**config.mk**
```make
export PLATFORM = ihp-sg13g2
export DESIGN_NAME = alu_arbiter
export DESIGN_NICKNAME = d
export VERILOG_FILES = /design/src/rtl/cpu_types_pkg.sv /design/src/rtl/alu_arb_grant.sv /design/src/rtl/alu_arbiter.sv
export SDC_FILE = /design/constraint.sdc
export NUM_CORES = 1
export LEC_CHECK = 0
export ABC_AREA = 1
export BUFFER_PORTS_ARGS = -buffer_cell sg13g2_buf_4
export CORE_ASPECT_RATIO = 1.1
export CORE_MARGIN = 20
export CORE_UTILIZATION = 35
export DETAILED_ROUTE_END_ITERATION = 12
export PLACE_DENSITY = 0.69
export REMOVE_ABC_BUFFERS = 1
export SLEW_MARGIN = 0
export SYNTH_ARGS = -nofsm -noshare
export SYNTH_HDL_FRONTEND = slang
export SYNTH_SLANG_ARGS = --single-unit
```
**constraint.sdc**
```tcl
create_clock -name CLK -period 0.9 [get_ports CLK]
set_input_delay 0.09 -clock CLK [delete_from_list [all_inputs] [get_ports CLK]]
set_output_delay 0.09 -clock CLK [all_outputs]
set_load 0.05 [all_outputs]
```
**src/rtl/cpu_types_pkg.sv**
```systemverilog
// Shared CPU types: ALU operation/word types plus the ALU arbiter state, request
// vector and requester count.
package cpu_types_pkg;

    typedef logic [31:0] word_t;

    typedef enum logic [3:0] {
        ALU_ADD = 4'd0,
        ALU_SUB = 4'd1,
        ALU_AND = 4'd2,
        ALU_OR  = 4'd3,
        ALU_XOR = 4'd4,
        ALU_SLL = 4'd5,
        ALU_SRL = 4'd6,
        ALU_SLT = 4'd7
    } aluop_t;

    typedef enum logic [1:0] {
        IDLE = 2'd0,
        EXEC = 2'd1,
        RESP = 2'd2
    } arb_state_t;

    typedef logic [1:0] req_vec_t;

    localparam int ARB_REQS = 2;
    // Wide enough for MAX_WAIT up to 15.
    localparam int STARVE_W = 4;

endpackage

```
**src/rtl/alu_arb_grant.sv**
```systemverilog
// Combinational one-hot grant selection for the two ALU requesters.
// ALU_ARB_RR_EN selects round-robin; otherwise fixed priority with a starvation guard.
module alu_arb_grant
    import cpu_types_pkg::*;
`ifndef ALU_ARB_RR_EN
#(
    parameter int MAX_WAIT = 4
)
`endif
(
    input  req_vec_t              req_valid,
`ifdef ALU_ARB_RR_EN
    input  logic                  rr_ptr,
`else
    input  logic [STARVE_W-1:0]   starve_cnt,
`endif
    output req_vec_t              grant
);

    always_comb begin
        grant = '0;
        if (req_valid == 2'b11) begin
`ifdef ALU_ARB_RR_EN
            grant = rr_ptr ? 2'b10 : 2'b01;
`else
            // req1 is only forced through once it has been passed over MAX_WAIT times.
            grant = (starve_cnt == STARVE_W'(MAX_WAIT)) ? 2'b10 : 2'b01;
`endif
        end else begin
            grant = req_valid;
        end
    end

endmodule

```
**src/rtl/alu_arbiter.sv**
```systemverilog
// Shares one ALU between two requesters: grant, register operands, capture the
// result one cycle later and return it over a valid/ready response.
// Optional macro ALU_ARB_RR_EN switches the grant policy to round-robin.
module alu_arbiter
    import cpu_types_pkg::*;
#(
    parameter int MAX_WAIT = 4
)
(
    input  logic        CLK,
    input  logic        nRST,
    input  req_vec_t    req_valid,
    output req_vec_t    req_ready,
    input  aluop_t      req_op0,
    input  aluop_t      req_op1,
    input  word_t       req_a0,
    input  word_t       req_a1,
    input  word_t       req_b0,
    input  word_t       req_b1,
    output req_vec_t    rsp_valid,
    input  req_vec_t    rsp_ready,
    output word_t       rsp_out,
    output logic [2:0]  rsp_flags,
    output aluop_t      alu_op,
    output word_t       alu_a,
    output word_t       alu_b,
    input  word_t       alu_out,
    input  logic        alu_zero,
    input  logic        alu_overflow,
    input  logic        alu_negative,
    output logic        busy
);

    if (MAX_WAIT < 1 || MAX_WAIT > 15) begin : g_bad_max_wait
        $error("alu_arbiter: MAX_WAIT must be in 1..15");
    end

    arb_state_t state_reg;
    logic       owner_reg;
    req_vec_t   grant;

`ifdef ALU_ARB_RR_EN
    logic rr_ptr_reg;

    alu_arb_grant u_grant (
        .req_valid (req_valid),
        .rr_ptr    (rr_ptr_reg),
        .grant     (grant)
    );
`else
    logic [STARVE_W-1:0] starve_cnt_reg;

    alu_arb_grant #(.MAX_WAIT(MAX_WAIT)) u_grant (
        .req_valid  (req_valid),
        .starve_cnt (starve_cnt_reg),
        .grant      (grant)
    );
`endif

    assign req_ready = (state_reg == IDLE) ? grant : '0;
    assign busy      = (state_reg != IDLE);

    always_ff @(posedge CLK or negedge nRST) begin
        if (!nRST) begin
            state_reg      <= IDLE;
            owner_reg      <= 1'b0;
            rsp_valid      <= '0;
            rsp_out        <= '0;
            rsp_flags      <= '0;
            alu_op         <= ALU_ADD;
            alu_a          <= '0;
            alu_b          <= '0;
`ifdef ALU_ARB_RR_EN
            rr_ptr_reg     <= 1'b0;
`else
            starve_cnt_reg <= '0;
`endif
        end else begin
            case (state_reg)
                IDLE: begin
                    if (grant != '0) begin
                        owner_reg <= grant[1];
                        alu_op    <= grant[1] ? req_op1 : req_op0;
                        alu_a     <= grant[1] ? req_a1  : req_a0;
                        alu_b     <= grant[1] ? req_b1  : req_b0;
                        state_reg <= EXEC;
`ifdef ALU_ARB_RR_EN
                        // Prefer whichever requester did not just win.
                        rr_ptr_reg <= grant[0];
`else
                        if (grant[1]) begin
                            starve_cnt_reg <= '0;
                        end else if (req_valid == 2'b11 &&
                                     starve_cnt_reg != STARVE_W'(MAX_WAIT)) begin
                            starve_cnt_reg <= starve_cnt_reg + 1'b1;
                        end
`endif
                    end
                end
                EXEC: begin
                    rsp_out   <= alu_out;
                    rsp_flags <= {alu_negative, alu_overflow, alu_zero};
                    rsp_valid <= owner_reg ? 2'b10 : 2'b01;
                    state_reg <= RESP;
                end
                RESP: begin
                    if (rsp_ready[owner_reg]) begin
                        rsp_valid <= '0;
                        state_reg <= IDLE;
                    end
                end
                default: begin
                    state_reg <= IDLE;
                end
            endcase
        end
    end

endmodule

```
==> results of run 1 <==
## power by group
| group | total [mW] | internal (mW) | switching, mW |
|---|---|---|---|
| logic | 13.9 | 6.33 | 7.59 |
| clock network | 4.02 | 2.66 | 1.36 |
| registers | 11.1 | 10.2 | 0.914 |
## how the worst max path moves through the flow
stage / end / depth (start not counted)
after floorplan: req_ready[1] / 5
after global placement: req_ready[1] / 9
after detailed placement: alu_a[30] / 9
after CTS: req_ready[1] / 9
after global routing: req_ready[1] / 9
final: req_ready[1] / 9
## placed cells by master, fill, tap and decap left out, drive strengths merged
cell type	synthesis	final
nor2	5	5
and3	1	1
o21ai	6	6
buf	43	434
dfrbpq	112	112
xnor2	1	1
inv	149	149
a21oi	3	3
nand2	218	218
nand3	139	139
nor2b	1	1
nand2b	2	2
dlygate4sd3	0	36
a21o	1	1
mux2	35	35
## cell usage after synthesis, drive strengths merged
master	instances
dfrbpq	112
buf	43
a21oi	3
nand2	218
mux2	35
nor2	5
a21o	1
and3	1
inv	149
nand2b	2
nand3	139
xnor2	1
nor2b	1
o21ai	6
## tightest hold or removal path, stage by stage
cell     delay [ns]
buf_4          0.06
inv_1          0.04
nand2_2        0.04
nand3_1        0.03
nand2_1        0.04
## metrics by stage
stage	util	setup slack (ns)	cell area [µm²]	total power [mW]	hold slack, ns
finish	0.593	-0.296	18200	29.0	0.0353
global route	0.593	-0.365	18200	30.3	0.0168
CTS	0.581	-0.279	17800	28.7	0.00476
detailed placement	0.524	-0.375	16100	24.0	0.285
global placement	0.523	-0.0566	16000	23.9	0.283
floorplan	-	-2.40	10200	17.7	0.187
## layout make-up
class                   count  share of cell area
repair buffers            453               0.394
flip-flops and latches    112               0.302
multi-input cells         412               0.217
inverters                 149              0.0467
clock buffers              17              0.0412
## metal layers
| metal | up-vias | GRT usage | wire (µm) |
|---|---|---|---|
| Metal3 | 94 | 0.150 | 14600 |
| Metal1 | 3136 | - | - |
| Metal4 | 0 | 0.00103 | 581 |
| Metal5 | - | 0 | 0 |
| Metal2 | 2601 | 0.213 | 16600 |
## repair_timing
action	4_1_cts	5_1_grt
hold buffers	36	0
gates resized for setup	38	43
pin swaps	5	26
endpoints found under the setup margin	110	103
endpoints found under the hold margin	36	0
setup buffers	11	4
## cells by family (layout without fill, tap and decap cells)
family / Yosys count / after routing
AO/OA/AOI/OAI: 10 / 10
XOR/XNOR: 1 / 1
buffers and inverters: 192 / 619
flip-flops: 112 / 112
multiplexers: 35 / 35
AND/OR/NAND/NOR: 366 / 366
==> metrics.md, run 1 <==
| Metric | Value |
|---|---|
| Outcome | finished with violations |
| Failing checks | fanout limit, setup timing |
| Crit. End Element | primary output |
| Final min period | 1.20 ns |
| Fin crit share | 1.33 |
| Hold_sp | req_a1[24] |
| Initial drt markers | 231 |
| Global-route wire length before repair | 47100 µm |
| Detailed-router iteration count before antenna repair | 4 |
| Max_slew headroom | 0.910 |
| Max Slew Vio Count | 0 |
| Final hold vios | 0 |
| Die Span Y | between 200 and 250 µm |
| Simple logic cell fraction of the synthesized area | 0.288 |
| Congestion Overflow GR | 0 |
| Avg Inst Size Synth | 15.4 µm² |
| Site Rows | 48 |
| #FFs+latches synth | 112 |
| Initial core utilization | 0.361 |
| Die ar. | roughly 0.047 mm² |
| Reg2reg end | alu_b[17] |
| Leak pwr | just under 1000 nW |
| WP buf/inv | 5 |
| End of the worst hold path | alu_a[24] |
| Worst-skew pair later-pin latency | 0.30 ns |
| Largest cells by area after synthesis | dfrbpq_1 (50%), nand3_1 (11%), nand2_1 (9.7%), inv_1 (7.2%), nand2_2 (6.9%) |
| Max Freq | approximately 840 MHz |
| IO buf count | 284 |
| Clock root cell | buf_8 |
| WS Path Type | flop to primary output |
| Number of global-route vias before repair | ~6.3k |
| CTS sink count | 112 |
| Area of the multi-input gates | slightly below 0.004 mm² |
| Final Net Count | between 1k and 1.5k |
| CP Cell Sequence | nor2_2 > nand3_1 > buf_4 > nand2_2 > buf_8 > buf_16 > nand2_2 > inv_2 > buf_8 |
| # Max-Cap Violations | 0 |
| Reg2reg start | starve_cnt_reg[1] |
| Peak VDD IR | roughly 0.030 V |
| Setup ws final | -0.296 ns |
| Final cell count without fillers | around 1.1k |
| Sequential element share of the synthesized area | 0.496 |
| Area of the mapped netlist | approximately 0.011 mm² |
| Hold WC Path Type | input pin to flop |
| Xor/xnor cell area share of the yosys netlist | 0.00131 |
| Pwr Density | about 1600 mW/mm² |
| Setup TNS | -14.28 ns |
| Core Area | 0.0307 mm² |
| Avg Vias per Cell | around 5.1 |
| Register Area | ~0.0055 mm² |
| # placed instances | 1079 |
| Tap cells | 0 |
| Placer's final routability congestion estimate | about 0.62 |
| Critical Path RT | slightly above 0.8 ns |
| Area grow syn2layout | 64.5% |
| Synth top area share | 0.496 |
| Initial antenna violation count | 0 |
| Critical Path Source Type | flop |
| Critical path's slowest cell | dfrbpq_1 |
| Number of I/O pins | approximately 290 |
| Drt wl/cell | around 28 µm |
| Maximum buffer depth of the clock tree | 2 |
| Regs by FF count | alu_a: 32 flops, alu_b: 32 flops, rsp_out: 32 flops |
| N_diodes | 0 |
| CTS tree | done |
| Crit path from | starve_cnt_reg[1] |
| Unique cell type count in the Yosys netlist | 22 |
| Cell family with most CP delay | buffers and inverters |
| Hold depth | 5 |
| WL final | 31800 µm |
| All-Layer GR Usage | 0.0892 |
| Mux share of post-synthesis cell area | 0.0574 |
| Reg2Reg Depth | 12 |
| Slew @ Worst Pin | between 0.2 and 0.25 ns |
| CTS H-tree lvls | 4 |
| Critical Path Max Stage Delay | 0.18 ns |
| Share of cells above drive strength 1 | 0.416 |
| Filler cell count | about 1.6k |
| Max-fanout violation count | 1 |
| Final setup vio count | 75 |
| # DRC | 0 |
| RSZ-0062 raised after global routing | true |
| CTS Buf Count | 17 |
| Clock skew | around 0.0048 ns |
| Largest family of logic cells by synthesized area | simple AND/OR/NAND/NOR gates |
| Largest net degree at the start of global routing | 17 |
| Syn. warnings | 1 |
| Biggest area consumer among synthesized cells | dfrbpq_1 |
| Clock transition at path regs | 0.03 ns |
| Crit path max fanout | 2 |
| Post-synthesis compound-gate area fraction | 0.00853 |
| R2R Setup Slk | -0.25 ns |
| Antenna Nets Post-Route | 0 |
| DPL Wire Length | 25100 µm |
| CP Data Arrival Time | between 1 and 1.5 ns |
| Via count | 5831 |
| Cells after Synth | around 720 |
| Chip width | between 200 and 250 µm |
Power figures use the tool's default switching activity.
==> run 2, diff against run 1 <==
--- a/config.mk
+++ b/config.mk
@@ -13,6 +13,7 @@
 export DETAILED_ROUTE_END_ITERATION = 12
 export PLACE_DENSITY = 0.69
 export REMOVE_ABC_BUFFERS = 1
+export SKIP_CTS_REPAIR_TIMING = 1
 export SLEW_MARGIN = 0
 export SYNTH_ARGS = -nofsm -noshare
 export SYNTH_HDL_FRONTEND = slang
==> run 2 against run 1 <==
- the flow still finishes with violations (fanout limit, setup timing)
- non-clock buffer count grew 3
- clock-buffer cell count stayed put
- wire length is 2.0% lower
- final cell count is 0.26% higher
- first-iteration DRC count is 15% lower
- sequential power barely moved
- flip-flop and latch count is the same
- power increased by 0.14%
- clock power about the same
- via count down 0.58%
==> metrics.md, run 2 (synthesis results as in run 1) <==
| Metric | Value |
|---|---|
| Outcome | finished with violations (unchanged) |
| Pwr Density | 1600 mW/mm² (about the same) |
| Max-fanout violation count | 1 (unchanged) |
| RSZ-0062 raised after global routing | true (unchanged) |
| Reg2reg start | starve_cnt_reg[3] (was starve_cnt_reg[1]) |
| Via count | 5797 (was 5831) |
| Final hold vios | 0 (unchanged) |
| Chip width | 209 µm (unchanged) |
| Filler cell count | 1575 (was 1579) |
| Detailed-router iteration count before antenna repair | 4 (unchanged) |
| WS Path Type | flop to primary output (unchanged) |
| Hold WS | 0.0352 ns (was 0.0353 ns) |
| Tap cells | 0 (unchanged) |
| Max Slew Vio Count | 0 (unchanged) |
| CP endpoint | req_ready[1] (unchanged) |
| Area of the multi-input gates | 0.00395 mm² (was 0.00394 mm²) |
| Site Rows | 48 (unchanged) |
| Antenna Nets Post-Route | 0 (unchanged) |
| Hold_sp | req_a1[24] (unchanged) |
| Die ar. | 0.0474 mm² (unchanged) |
| Max_slew headroom | 0.911 (was 0.910) |
| Reg2Reg Depth | 11 (was 12) |
| CTS H-tree lvls | 4 (unchanged) |
| Critical Path Source Type | flop (unchanged) |
| Metal3 routed WL | 14600 µm (about the same) |
| Maximum buffer depth of the clock tree | 2 (unchanged) |
| Area grow syn2layout | 64.6% (was 64.5%) |
| Metal4 WL post-DR | 396 µm (was 581 µm) |
| Hold WC Path Type | input pin to flop (unchanged) |
| R2R Setup Slk | -0.17 ns (was -0.25 ns) |
| Post-Place Setup Slack | -0.375 ns (unchanged) |
| Clock transition at path regs | 0.03 ns (about the same) |
| Failing checks | fanout limit, setup timing (unchanged) |
| Placer's final routability congestion estimate | 0.624 (unchanged) |
| Initial core utilization | 0.361 (unchanged) |
| CTS tree | done (unchanged) |
| Number of I/O pins | 285 (unchanged) |
| Initial antenna violation count | 0 (unchanged) |
| Crit path from | starve_cnt_reg[3] (was starve_cnt_reg[1]) |
| Initial drt markers | 196 (was 231) |
| WL final | 31100 µm (was 31800 µm) |
| Number of global-route vias before repair | 6030 (was 6336) |
| Final min period | 1.17 ns (was 1.20 ns) |
| Metal2 wire length | 16200 µm (was 16600 µm) |
| Die Span Y | 226 µm (unchanged) |
| Final setup vio count | 73 (was 75) |
| Drt wl/cell | 27.2 µm (was 27.8 µm) |
| Register Area | 0.00549 mm² (about the same) |
| Avg Vias per Cell | 5.06 (was 5.10) |
| Setup ws final | -0.269 ns (was -0.296 ns) |
| # Max-Cap Violations | 0 (unchanged) |
| DPL Wire Length | 25100 µm (unchanged) |
| CTS Buf Count | 17 (unchanged) |
| Clock root cell | buf_8 (unchanged) |
| N_diodes | 0 (unchanged) |
| All-Layer GR Usage | 0.0826 (was 0.0892) |
| # DRC | 0 (unchanged) |
| Leak pwr | 976 nW (about the same) |
| Congestion Overflow GR | 0 (unchanged) |
| Most common cell after layout, fill and taps aside | buf_4 (unchanged) |
| Worst-skew pair later-pin latency | 0.30 ns (about the same) |
| Clock skew | 0.00393 ns (was 0.00483 ns) |
| CP Data Arrival Time | 1.08 ns (was 1.11 ns) |
| Core Area | 0.0307 mm² (unchanged) |
| Crit. End Element | primary output (unchanged) |
| Share of cells above drive strength 1 | 0.418 (was 0.416) |
| Final Net Count | 1325 (was 1322) |
| Global-route wire length before repair | 43900 µm (was 47100 µm) |
| Critical Path RT | 0.81 ns (about the same) |
| Crit path max fanout | 4 (was 2) |
| Peak VDD IR | 0.0302 V (was 0.0303 V) |
| Slew @ Worst Pin | 0.223 ns (was 0.226 ns) |
| CTS sink count | 112 (unchanged) |
| Fin crit share | 1.30 (was 1.33) |
| Largest net degree at the start of global routing | 17 (unchanged) |
| Most frequent cells in the layout | buf_4 (295), nand2_1 (145), inv_1 (143) (was buf_4 (292), nand2_1 (147), inv_1 (143)) |
| Regs by FF count | alu_a: 32 flops, alu_b: 32 flops, rsp_out: 32 flops (unchanged) |
| Reg2reg end | alu_b[17] (unchanged) |
| Max Freq | 855 MHz (was 836 MHz) |
| IO buf count | 284 (unchanged) |
run 2: cell count changes in the layout (fill, tap and decap cells not counted):
cell,before,now
nand2_1,147,145
dfrbpq_1,110,109
buf_2,19,20
nand2_2,71,73
buf_16,32,33
buf_1,42,46
dlygate4sd3_1,36,35
dfrbpq_2,2,3
buf_8,49,44
buf_4,292,295
run 2: critical path, stage by stage (launching register included):
cell	delay, ns
dfrbpq_2	0.18
nor2_2	0.05
nand3_1	0.09
buf_4	0.09
nand2_2	0.05
buf_8	0.09
buf_16	0.07
nand2_2	0.05
inv_2	0.04
buf_8	0.08
run 2: through the flow:
step / std cells / setup TNS [ns] / cell area [µm²] / util / power, mW
global placement: 1076 / -2.85 / 16000 / 0.523 / 23.9
floorplan: 673 / -205.65 / 10200 / - / 17.7
detailed placement: 1079 / -15.04 / 16100 / 0.524 / 24.0
finish: 1146 / -9.89 / 18200 / 0.593 / 29.1
global route: 1146 / -16.87 / 18200 / 0.593 / 30.4
CTS: 1096 / -14.64 / 16800 / 0.548 / 28.1
run 2: per-layer routing:
layer,GRT usage,share of wire,up-vias
Metal5,0,0,-
Metal4,0,0.013,0
Metal3,0.145,0.47,62
Metal2,0.191,0.52,2588
Metal1,-,-,3147
run 2: area by class of cell:
class	instances	area share
Inverter	149	0.0467
Multi-Input combinational cell	412	0.217
Clock buffer	17	0.0412
Timing Repair Buffer	456	0.393
Sequential cell	112	0.302
run 2: how the worst min path moves through the flow:
stage	to	slack [ns]	cells after the start
finish	alu_a[24]	0.04	5
global route	alu_a[19]	0.01	5
CTS	rsp_out[28]	-0.04	2
detailed placement	alu_b[4]	0.28	2
global placement	alu_b[1]	0.28	2
floorplan	alu_a[0]	0.19	0
run 2: where the power goes:
part	internal (mW)	total, mW	switching (mW)
clock	2.66	4.01	1.35
sequential	10.2	11.1	0.903
combinational	6.40	14.0	7.57
==> run 3, diff against run 2 <==
--- a/config.mk
+++ b/config.mk
@@ -11,7 +11,7 @@
 export CORE_MARGIN = 20
 export CORE_UTILIZATION = 35
 export DETAILED_ROUTE_END_ITERATION = 12
-export PLACE_DENSITY = 0.69
+export PLACE_DENSITY_LB_ADDON = 0.05
 export REMOVE_ABC_BUFFERS = 1
 export SKIP_CTS_REPAIR_TIMING = 1
 export SLEW_MARGIN = 0
==> run 3 against run 2 <==
- the flow still finishes with violations (fanout limit, setup timing)
- global-route usage shrank 0.13 points
- first-iteration DRC count shrank 14%
- largest power group unchanged
- sequential share of layout area grew 0.64 points
- flip-flop and latch count is the same
- die area is the same
- clock power grew 1%
==> metrics.md, run 3 (synthesis results as in run 1) <==
| Metric | Value |
|---|---|
| Maximum buffer depth of the clock tree | 2 (unchanged) |
| Setup ws final | -0.267 ns (was -0.269 ns) |
| WL final | 29500 µm (was 31100 µm) |
| Gr busiest metal | Metal2 (unchanged) |
| Post-DP Area | 0.0160 mm² (was 0.0161 mm²) |
| Most common cell after layout, fill and taps aside | buf_4 (unchanged) |
| Initial core utilization | 0.361 (unchanged) |
| Final Net Count | 1320 (was 1325) |
| Leak pwr | 982 nW (was 976 nW) |
| Tap cells | 0 (unchanged) |
| Post-route cell area | 0.0178 mm² (was 0.0182 mm²) |
| Reg2Reg Depth | 11 (unchanged) |
| Number of global-route vias before repair | 6180 (was 6030) |
| Hold depth | 5 (unchanged) |
| WS Path Type | flop to primary output (unchanged) |
| Crit. End Element | primary output (unchanged) |
| Most used cell, CP | buf_8 |
| Final hold vios | 0 (unchanged) |
| Max Slew Vio Count | 0 (unchanged) |
| Number of I/O pins | 285 (unchanged) |
| Power, Total | 28.3 mW (was 29.1 mW) |
| Clock skew | 0.00694 ns (was 0.00393 ns) |
| Initial drt markers | 169 (was 196) |
| Final setup vio count | 72 (was 73) |
| # placed instances | 1078 (was 1079) |
| CTS Buf Count | 17 (unchanged) |
| R2R Setup Slk | -0.18 ns (was -0.17 ns) |
| Critical Path Source Type | flop (unchanged) |
| Flop pwr share | 0.390 (was 0.381) |
| Max_slew headroom | 0.907 (was 0.911) |
| Peak VDD IR | 0.0643 V (was 0.0302 V) |
| Area grow syn2layout | 61.1% (was 64.6%) |
| CP Data Arrival Time | 1.08 ns (about the same) |
| Net switching power | 9.57 mW (was 9.83 mW) |
| N_diodes | 0 (unchanged) |
| Critical Path Max Stage Delay | 0.18 ns (about the same) |
| Metal4 Usage GRT | 0 (unchanged) |
| Setup TNS | -7.48 ns (was -9.89 ns) |
| Clock transition at path regs | 0.03 ns (about the same) |
| Pwr Density | 1590 mW/mm² (was 1600 mW/mm²) |
| CTS sink count | 112 (unchanged) |
| Chip width | 209 µm (unchanged) |
| All-Layer GR Usage | 0.0814 (was 0.0826) |
| Final min period | 1.17 ns (about the same) |
| Metal3 Use GR | 0.152 (was 0.145) |
| Detailed-router iteration count before antenna repair | 4 (unchanged) |
| DPL Wire Length | 24300 µm (was 25100 µm) |
| Outcome | finished with violations (unchanged) |
| Crit path max fanout | 2 (was 4) |
| Max-fanout violation count | 1 (unchanged) |
| Reg2reg start | starve_cnt_reg[3] (unchanged) |
| Core Area | 0.0307 mm² (unchanged) |
| Worst-skew pair later-pin latency | 0.30 ns (about the same) |
| Antenna Nets Post-Route | 0 (unchanged) |
| Critical path's slowest cell | dfrbpq_1 (was dfrbpq_2) |
| Avg Vias per Cell | 4.95 (was 5.06) |
| Most frequent cells in the layout | buf_4 (295), nand2_1 (148), inv_1 (144) (was buf_4 (295), nand2_1 (145), inv_1 (143)) |
| Clock power share | 0.144 (was 0.138) |
| Gate power share | 0.466 (was 0.481) |
| Final cell count without fillers | 1141 (was 1146) |
| Share of cells above drive strength 1 | 0.411 (was 0.418) |
| P_int | 18.8 mW (was 19.2 mW) |
| Metal2 Resource Use GR | 0.175 (was 0.191) |
| Via count | 5643 (was 5797) |
| Hold_sp | req_b1[8] (was req_a1[24]) |
| WP buf/inv | 4 (was 5) |
| Congestion Overflow GR | 0 (unchanged) |
| Cell family with most CP delay | buffers and inverters (unchanged) |
| CP Cell Sequence | nor2_2 > nand3_1 > buf_2 > buf_8 > buf_8 > and3_1 > buf_8 (was nor2_2 > nand3_1 > buf_4 > nand2_2 > buf_8 > buf_16 > nand2_2 > inv_2 > buf_8) |
| Clock root cell | buf_8 (unchanged) |
| RSZ-0062 raised after global routing | true (unchanged) |
| Fin crit share | 1.30 (about the same) |
| Reg2reg end | alu_a[8] (was alu_b[17]) |
| IO buf count | 284 (unchanged) |
| Initial antenna violation count | 0 (unchanged) |
| Regs by FF count | alu_a: 32 flops, alu_b: 32 flops, rsp_out: 32 flops (unchanged) |
| Switching Share | 0.338 (about the same) |
| # DRC | 0 (unchanged) |
| # Max-Cap Violations | 0 (unchanged) |
| Placer's final routability congestion estimate | 0.588 (was 0.624) |
| Slew @ Worst Pin | 0.232 ns (was 0.223 ns) |
| Die Span Y | 226 µm (unchanged) |
| Site Rows | 48 (unchanged) |
| Failing checks | fanout limit, setup timing (unchanged) |
| Hold WC Path Type | input pin to flop (unchanged) |
| Die ar. | 0.0474 mm² (unchanged) |
| Drt wl/cell | 25.9 µm (was 27.2 µm) |
| Critical Path RT | 0.81 ns (about the same) |
| Largest net degree at the start of global routing | 17 (unchanged) |
| Global-route wire length before repair | 43000 µm (was 43900 µm) |
| CTS H-tree lvls | 4 (unchanged) |
| Max Freq | 857 MHz (was 855 MHz) |
| CTS tree | done (unchanged) |
| End of the worst hold path | alu_b[8] (was alu_a[24]) |
run 3: changes by cell type in the layout (fill, tap and decap cells not counted), moves of 3 or more:
cell     change
nand2_2      -3
nand2_1      +3
buf_2        +5
buf_16       -8
run 3: how the worst max path moves through the flow:
stage,start,to,slack (ns),cells past startpoint
after detailed placement,req_valid[1],alu_a[24],-0.16,11
after CTS,starve_cnt_reg[0],req_ready[1],-0.42,8
after floorplan,starve_cnt_reg[0],req_ready[1],-2.40,5
final,starve_cnt_reg[3],req_ready[0],-0.27,7
after global routing,starve_cnt_reg[3],req_ready[1],-0.33,8
after global placement,req_valid[1],alu_op[3],-0.12,11
run 3: layout make-up:
type | instances | area (µm²)
sequential | 112 | 5490
clock buffer | 17 | 749
multi-input combinational | 412 | 3930
inverter | 149 | 831
fill | 1633 | 12800
timing repair buffer | 451 | 6810
run 3: per-stage QoR:
| stage | util | setup slack [ns] | hold slack (ns) |
|---|---|---|---|
| after floorplan | - | -2.40 | 0.187 |
| after detailed placement | 0.522 | -0.161 | 0.284 |
| after global routing | 0.581 | -0.331 | 0.0143 |
| after CTS | 0.546 | -0.424 | -0.0402 |
| after global placement | 0.522 | -0.119 | 0.284 |
| final | 0.581 | -0.267 | 0.0322 |
run 3: worst register-to-register path: stages (launching register included):
cell	delay [ns]
dfrbpq_1	0.18
nor2_2	0.06
nand3_1	0.11
buf_2	0.11
nand2_2	0.06
buf_8	0.10
buf_1	0.08
buf_8	0.08
buf_8	0.07
nand2_2	0.04
nand3_1	0.04
nand2_1	0.05
run 3: power groups by stage:
stage / Combinational (mW) / Clock [mW] / Sequential [mW]
floorplan: 3.13 / 0 / 14.6
global placement: 12.8 / 0 / 11.1
detailed placement: 12.8 / 0 / 11.1
CTS: 12.8 / 4.16 / 11.1
global route: 14.1 / 4.32 / 11.3
finish: 13.2 / 4.07 / 11.1
run 3: per-layer routing:
layer,part of all wire,routed length [µm]
Metal3,0.51,15100
Metal2,0.48,14300
Metal4,0.0023,67
Metal5,0,0
